<file path="config.mk">
export PLATFORM = ihp-sg13g2
export DESIGN_NAME = fp_add_dispatcher
export DESIGN_NICKNAME = d
export VERILOG_FILES = /design/src/rtl/floatingpointpkg.sv /design/src/rtl/fp_operand_fifo.sv /design/src/rtl/fp_add_dispatcher.sv
export SDC_FILE = /design/constraint.sdc
export NUM_CORES = 1
export LEC_CHECK = 0
export ABC_AREA = 1
export ABC_CLOCK_PERIOD_IN_PS = 1600
export BUFFER_PORTS_ARGS = -buffer_cell sg13g2_buf_1
export CELL_PAD_IN_SITES_DETAIL_PLACEMENT = 1
export CELL_PAD_IN_SITES_GLOBAL_PLACEMENT = 1
export CORE_MARGIN = 18
export CORE_UTILIZATION = 33
export DETAILED_ROUTE_END_ITERATION = 6
export PLACE_DENSITY = 0.7
export SYNTH_ARGS = -nofsm -noshare
export SYNTH_HDL_FRONTEND = slang
export SYNTH_SLANG_ARGS = --single-unit
</file>
<file path="constraint.sdc">
create_clock -name Clock -period 1.6 [get_ports Clock]
set_clock_uncertainty 0.15 [all_clocks]
set_input_delay 0.16 -clock Clock [delete_from_list [all_inputs] [get_ports Clock]]
set_output_delay 0.16 -clock Clock [all_outputs]
set_load 0.02 [all_outputs]
</file>
<file path="src/rtl/floatingpointpkg.sv">
`default_nettype none
// +----------------------------------------------------------------------+
// | floatingpointpkg                                                     |
// | Single-precision float type and dispatcher shared definitions.       |
// | Rev 1.0                                                              |
// +----------------------------------------------------------------------+
package floatingpointpkg;

    typedef struct packed {
        logic        sign;
        logic [7:0]  exp;
        logic [22:0] frac;
    } float;

    typedef struct packed {
        float a;
        float b;
    } operand_pair_t;

    localparam float QNAN = '{sign: 1'b0, exp: 8'hFF, frac: 23'h400000};

    typedef logic [2:0] dispatch_state_t;

    localparam dispatch_state_t ST_IDLE   = 3'd0;
    localparam dispatch_state_t ST_ISSUE  = 3'd1;
    localparam dispatch_state_t ST_BUSY   = 3'd2;
    localparam dispatch_state_t ST_SETTLE = 3'd3;
    localparam dispatch_state_t ST_DONE   = 3'd4;

    function automatic logic is_zero(input float f);
        return (f.exp == 8'h00) && (f.frac == 23'h0);
    endfunction

    function automatic logic is_inf(input float f);
        return (f.exp == 8'hFF) && (f.frac == 23'h0);
    endfunction

    function automatic logic is_nan(input float f);
        return (f.exp == 8'hFF) && (f.frac != 23'h0);
    endfunction

    // Sum when at least one operand is a signed zero; -0 + -0 keeps the sign.
    function automatic float bypass_sum(input float a, input float b);
        if (is_zero(a) && is_zero(b)) begin
            return '{sign: a.sign & b.sign, exp: 8'h00, frac: 23'h0};
        end
        if (is_zero(a)) begin
            return b;
        end
        return a;
    endfunction

endpackage
`default_nettype wire

</file>
<file path="src/rtl/fp_operand_fifo.sv">
`default_nettype none
// +----------------------------------------------------------------------+
// | fp_operand_fifo                                                      |
// | Operand-pair FIFO; wrap bit on each pointer separates full/empty.    |
// | Rev 1.0                                                              |
// +----------------------------------------------------------------------+
module fp_operand_fifo
    import floatingpointpkg::*;
#(
    parameter int DEPTH = 4
) (
    input  logic          Clock,
    input  logic          Reset,
    input  logic          push_i,
    input  operand_pair_t data_i,
    input  logic          pop_i,
    output operand_pair_t data_o,
    output logic          full_o,
    output logic          empty_o
);

    localparam int AW = $clog2(DEPTH);

    logic [AW:0]   wr_ptr_q;
    logic [AW:0]   rd_ptr_q;
    operand_pair_t mem_q [DEPTH];
    logic          push_ok;
    logic          pop_ok;

    assign full_o  = (wr_ptr_q[AW] != rd_ptr_q[AW]) &&
                     (wr_ptr_q[AW-1:0] == rd_ptr_q[AW-1:0]);
    assign empty_o = (wr_ptr_q == rd_ptr_q);
    assign push_ok = push_i && !full_o;
    assign pop_ok  = pop_i && !empty_o;
    assign data_o  = mem_q[rd_ptr_q[AW-1:0]];

    always_ff @(posedge Clock) begin
        if (Reset) begin
            wr_ptr_q <= '0;
            rd_ptr_q <= '0;
        end else begin
            if (push_ok) begin
                wr_ptr_q <= wr_ptr_q + 1'b1;
            end
            if (pop_ok) begin
                rd_ptr_q <= rd_ptr_q + 1'b1;
            end
        end
    end

    always_ff @(posedge Clock) begin
        if (push_ok) begin
            mem_q[wr_ptr_q[AW-1:0]] <= data_i;
        end
    end

endmodule
`default_nettype wire

</file>
<file path="src/rtl/fp_add_dispatcher.sv">
`default_nettype none
// +----------------------------------------------------------------------+
// | fp_add_dispatcher                                                    |
// | Queues operand pairs, issues them to the FP adder with a watchdog.   |
// | Optional zero-operand bypass: define FPADD_ZERO_BYPASS_EN.           |
// | Rev 1.0                                                              |
// +----------------------------------------------------------------------+
module fp_add_dispatcher
    import floatingpointpkg::*;
#(
    parameter int DEPTH   = 4,
    parameter int TIMEOUT = 64
) (
    input  logic Clock,
    input  logic Reset,
    input  logic InValid,
    output logic InReady,
    input  float InA,
    input  float InB,
    output float AddendA,
    output float AddendB,
    output logic Go,
    input  float Result,
    input  logic ResultReady,
    input  logic Zero,
    input  logic Inf,
    input  logic Nan,
    output logic OutValid,
    input  logic OutReady,
    output float OutResult,
    output logic OutZero,
    output logic OutInf,
    output logic OutNan,
    output logic OutError
);

    localparam int              WW      = $clog2(TIMEOUT);
    localparam logic [WW-1:0]   WD_LAST = WW'(TIMEOUT - 1);

    dispatch_state_t state_q, state_d;
    logic [WW-1:0]   wdog_q, wdog_d;
    logic            rdy_prev_q;
    float            addend_a_q, addend_a_d;
    float            addend_b_q, addend_b_d;
    float            out_result_q, out_result_d;
    logic [3:0]      out_flags_q, out_flags_d;   // {zero, inf, nan, error}
    logic            go_q;
    logic            valid_q;

    logic            fifo_full;
    logic            fifo_empty;
    logic            fifo_pop;
    operand_pair_t   fifo_head;
    logic            completion;

    fp_operand_fifo #(
        .DEPTH (DEPTH)
    ) u_fifo (
        .Clock   (Clock),
        .Reset   (Reset),
        .push_i  (InValid),
        .data_i  ('{a: InA, b: InB}),
        .pop_i   (fifo_pop),
        .data_o  (fifo_head),
        .full_o  (fifo_full),
        .empty_o (fifo_empty)
    );

    assign InReady    = !fifo_full;
    assign completion = ResultReady && !rdy_prev_q;

    always_comb begin
        state_d      = state_q;
        wdog_d       = wdog_q;
        addend_a_d   = addend_a_q;
        addend_b_d   = addend_b_q;
        out_result_d = out_result_q;
        out_flags_d  = out_flags_q;
        fifo_pop     = 1'b0;

        case (state_q)
            ST_IDLE: begin
                if (!fifo_empty) begin
                    fifo_pop   = 1'b1;
                    addend_a_d = fifo_head.a;
                    addend_b_d = fifo_head.b;
                    wdog_d     = '0;
`ifdef FPADD_ZERO_BYPASS_EN
                    if (is_zero(fifo_head.a) || is_zero(fifo_head.b)) begin
                        out_result_d = bypass_sum(fifo_head.a, fifo_head.b);
                        out_flags_d  = {is_zero(out_result_d), is_inf(out_result_d),
                                        is_nan(out_result_d), 1'b0};
                        state_d      = ST_DONE;
                    end else begin
                        state_d = ST_ISSUE;
                    end
`else
                    state_d = ST_ISSUE;
`endif
                end
            end
            ST_ISSUE: begin
                state_d = ST_BUSY;
            end
            ST_BUSY: begin
                if (completion) begin
                    state_d = ST_SETTLE;
                end else if (wdog_q == WD_LAST) begin
                    out_result_d = QNAN;
                    out_flags_d  = 4'b0011;
                    state_d      = ST_DONE;
                end else if (wdog_q != {WW{1'b1}}) begin
                    wdog_d = wdog_q + 1'b1;
                end
            end
            ST_SETTLE: begin
                // Adder result has had a full cycle to settle after its edge.
                out_result_d = Result;
                out_flags_d  = {Zero, Inf, Nan, 1'b0};
                state_d      = ST_DONE;
            end
            ST_DONE: begin
                if (OutReady) begin
                    state_d = ST_IDLE;
                end
            end
            default: begin
                state_d = ST_IDLE;
            end
        endcase
    end

    always_ff @(posedge Clock) begin
        if (Reset) begin
            state_q      <= ST_IDLE;
            wdog_q       <= '0;
            rdy_prev_q   <= 1'b0;
            addend_a_q   <= '0;
            addend_b_q   <= '0;
            out_result_q <= '0;
            out_flags_q  <= '0;
            go_q         <= 1'b0;
            valid_q      <= 1'b0;
        end else begin
            state_q      <= state_d;
            wdog_q       <= wdog_d;
            rdy_prev_q   <= ResultReady;
            addend_a_q   <= addend_a_d;
            addend_b_q   <= addend_b_d;
            out_result_q <= out_result_d;
            out_flags_q  <= out_flags_d;
            go_q         <= (state_d == ST_ISSUE);
            valid_q      <= (state_d == ST_DONE);
        end
    end

    assign AddendA   = addend_a_q;
    assign AddendB   = addend_b_q;
    assign Go        = go_q;
    assign OutValid  = valid_q;
    assign OutResult = out_result_q;
    assign OutZero   = out_flags_q[3];
    assign OutInf    = out_flags_q[2];
    assign OutNan    = out_flags_q[1];
    assign OutError  = out_flags_q[0];

endmodule
`default_nettype wire
</file>
==> impl_metrics.tcl <==
set metrics [dict create \
    dp.cells 2341 \
    synth_area_per_cell_um2 18.52 \
    hold_path_class "in -> reg" \
    drc_errors 0 \
    path_class "reg -> reg" \
    fill_cells 6356 \
    critical-path-top-delay-family "buffers and inverters" \
    fin_cells 2504 \
    hold_viol 0 \
    timing.rr.start "u_fifo.wr_ptr_q[0]" \
    synth-simple-area-share_pct 15.55 \
    cts.sinks 373 \
    finalInstanceArea_um2 39410 \
    hp-start "InValid" \
    critPathMaxStageDelay_ps 230 \
    io_pins 207 \
    grt_pass1_vias 14800 \
    cts_tree "built" \
    wl_metal2_mm 37.47 \
    critPathRequiredTime_ps 1600 \
    area.growth.synth_to_final_pct 27.15 \
    multi_input_area_um2 9950 \
    post-route-min-period_ps 1563 \
    initial_utilization_pct 33.52 \
    routed_wl_mm 67.66 \
    place_congestion 0.4890 \
    final_net_count 2608 \
    irDropWorstVdd_v 0.02497 \
    synthXorXnorAreaFrac_pct 0.1405 \
    n_tap_cell 0 \
    synth_comb_area_leader "compound AO/OA/AOI/OAI gates" \
    vias_per_cell 5.379 \
    dpl_cell_area_um2 35030 \
    p_comb_share_pct 19.6 \
    rows 80 \
    die_width_um 342.5 \
    drv_fanout 0 \
    p_sw_mw 7.658 \
    worst-r2r-setup-slack_ps 40 \
    grt_use_total_pct 7.462 \
    drtAntennaViolNets 0 \
    globalRouteOverflowTotal 0 \
    slew_viol_final 0 \
    crit_chain "xnor2_1 > nand3b_1 > nand2_2 > inv_2 > nand3b_1 > buf_4 > buf_2 > buf_4 > buf_2 > nand2_2 > o21ai_1" \
    diodes 0 \
    crit_path_max_fanout 8 \
    wl_metal3_mm 29.79 \
    top_layer "Metal4" \
    whs_endpoint "u_fifo.wr_ptr_q[0]" \
    seqCellArea_um2 18270 \
    final_common_cell "tiehi" \
    synthCells 1674 \
    status "finished clean" \
    total_power_mw 31.43 \
    p_leak_nw 3332 \
    r2r_cells 11 \
    die-area_um2 117300 \
    hold_depth 5 \
    port_buffers 206 \
    setup_violations 0 \
    clockPowerShare_pct 25.5 \
    p_int_mw 23.77 \
    grt_pass1_wl_mm 104.3 \
    numCtsBuffers 56 \
    max-slew-margin-rel_pct 87.69 \
    switching_share_pct 24.36 \
    synth_cell_types 29 \
    synth_compound_area_share_pct 16.37 \
    cp.arrival_ps 1570 \
    cap_violations 0 \
    synth_ff_type "dfrbpq_1" \
    path_clk_slew_ps 30 \
    setup_tns_ps 0 \
    rr_endpoint "u_fifo.mem_q[0][62]" \
    drt-initial-drc-count 566 \
    power_density_nw_per_um2 797.6 \
    vias 13470 \
    synth_seq_cells 373 \
    cp-end-kind "register" \
    cts_root_buffer "buf_16" \
    first_pass_iters 5 \
    synthMuxAreaShare_pct 0 \
    ys_seq_area_share_pct 58.95 \
    fin_util_pct 42.62 \
    worst_pin_slew_ps 308.7 \
    clk_path_buf_depth 3 \
    start_kind "register" \
    wl_per_cell_um 27.02 \
    metal4_length_um 396 \
    timing.fmax_mhz 639.7 \
    netlist_area_um2 31000 \
    clk_latency_ps 300 \
    cp_num_buf_inv 5 \
    core_um2 92460 \
    seqPwrFrac_pct 54.9 \
    period_share_pct 97.70 \
    antenna_found_initial 0 \
    die_y_um 342.5 \
    layout-drive-gt1-share_pct 12.78 \
    dpl.hpwl_mm 51.36 \
    final_cell_mix "tiehi (373), dfrbpq_1 (372), buf_1 (339), o21ai_1 (270), nor2_1 (206)" \
    ys_warn_count 1 \
    worst_path_max_delay_cell "dfrbpq_1" \
    h-tree-depth 3 \
    grt_start_max_net_pins 9 \
]
-- logic make-up after synthesis --
logic type | count (synthesis)
other | 1
AOI/OAI and AO/OA | 509
DFF | 373
xor gates and xnor gates | 3
buffers and inverters | 223
and+or+nand+nor | 565
-- routing by layer --
metal | track usage, % | vias to the layer above
Metal1 | - | 7236
Metal2 | 18.34 | 6155
Metal3 | 12.11 | 79
Metal4 | 0.003603 | 0
Metal5 | 0 | -
-- power groups by stage --
stage	clock network (mW)	registers, mW	logic (mW)
floorplan	0	17.4	3.83
global placement	0	17.3	5.81
CTS	8.15	17.3	6.22
global route	8.48	17.5	7.01
finish	8.02	17.3	6.16
detailed placement	0	17.4	6.02
-- flip-flops by register name, summed over array words and instances, names as in the netlist, 3 cells and up --
name / cells
u_fifo.mem_q: 256
AddendA: 32
AddendB: 32
OutResult: 32
wdog_q: 6
out_flags_q: 4
u_fifo.rd_ptr_q: 3
u_fifo.wr_ptr_q: 3
-- cells in the mapped netlist, types with 4 or more instances --
cell type  count  area share, %
buf_1         55            1.3
a221oi_1      64            3.0
dfrbpq_1     373             59
nand2_2      139            4.9
o21ai_1      270            7.9
inv_1         86            1.5
a21oi_2       20           0.94
nor3_1        71            2.1
nor2_1       207            4.8
buf_16        16            2.3
buf_4         12           0.56
a21oi_1      155            4.5
buf_8         36            2.7
inv_2          4          0.094
nand3_1        9           0.26
buf_2         12           0.35
nand2_1      124            2.9
-- area by class of cell --
class,count,share of cell area (%)
Sequential cell,373,46.37
Multi-Input combinational cell,1077,25.25
Timing Repair Buffer,531,13.58
Tie cell,373,6.869
Clock buffer,58,6.620
Inverter,92,1.317
-- stage by stage --
| stage | setup slack (ps) | hold slack (ps) |
|---|---|---|
| final | 36.75 | 112.3 |
| after global routing | -4.710 | 92.52 |
| after CTS | 8.955 | 40.60 |
| after detailed placement | 1.286 | 131.3 |
| after global placement | 69.95 | 127.7 |
| after floorplan | 230.4 | 116.8 |
-- timing repair --
item                       4_1_cts  5_1_grt
hold buffers                   101        1
hold endpoints to repair       283        4
setup buffers                    0        3
pin swaps                        0        4
setup endpoints to repair        2       87
resized for setup                1       16
-- worst min-delay path, cell delays in order --
cell     delay (ps)
buf_1           110
nand2_2          80
inv_2            50
nor2_1           60
nor3_1           40
-- how the worst max path moves through the flow --
stage          depth (start not counted)                  end                from
2_1_floorplan                         11  u_fifo.mem_q[2][10]  u_fifo.wr_ptr_q[0]
4_1_cts                                7           AddendA[5]            OutValid
6_report                              11  u_fifo.mem_q[0][62]  u_fifo.wr_ptr_q[0]
5_1_grt                               10  u_fifo.mem_q[2][15]  u_fifo.rd_ptr_q[1]
3_3_place_gp                           6           AddendB[1]  u_fifo.rd_ptr_q[1]
3_5_place_dp                          10  u_fifo.mem_q[0][53]  u_fifo.wr_ptr_q[1]
Note: power is estimated with default switching activity, not from simulation.
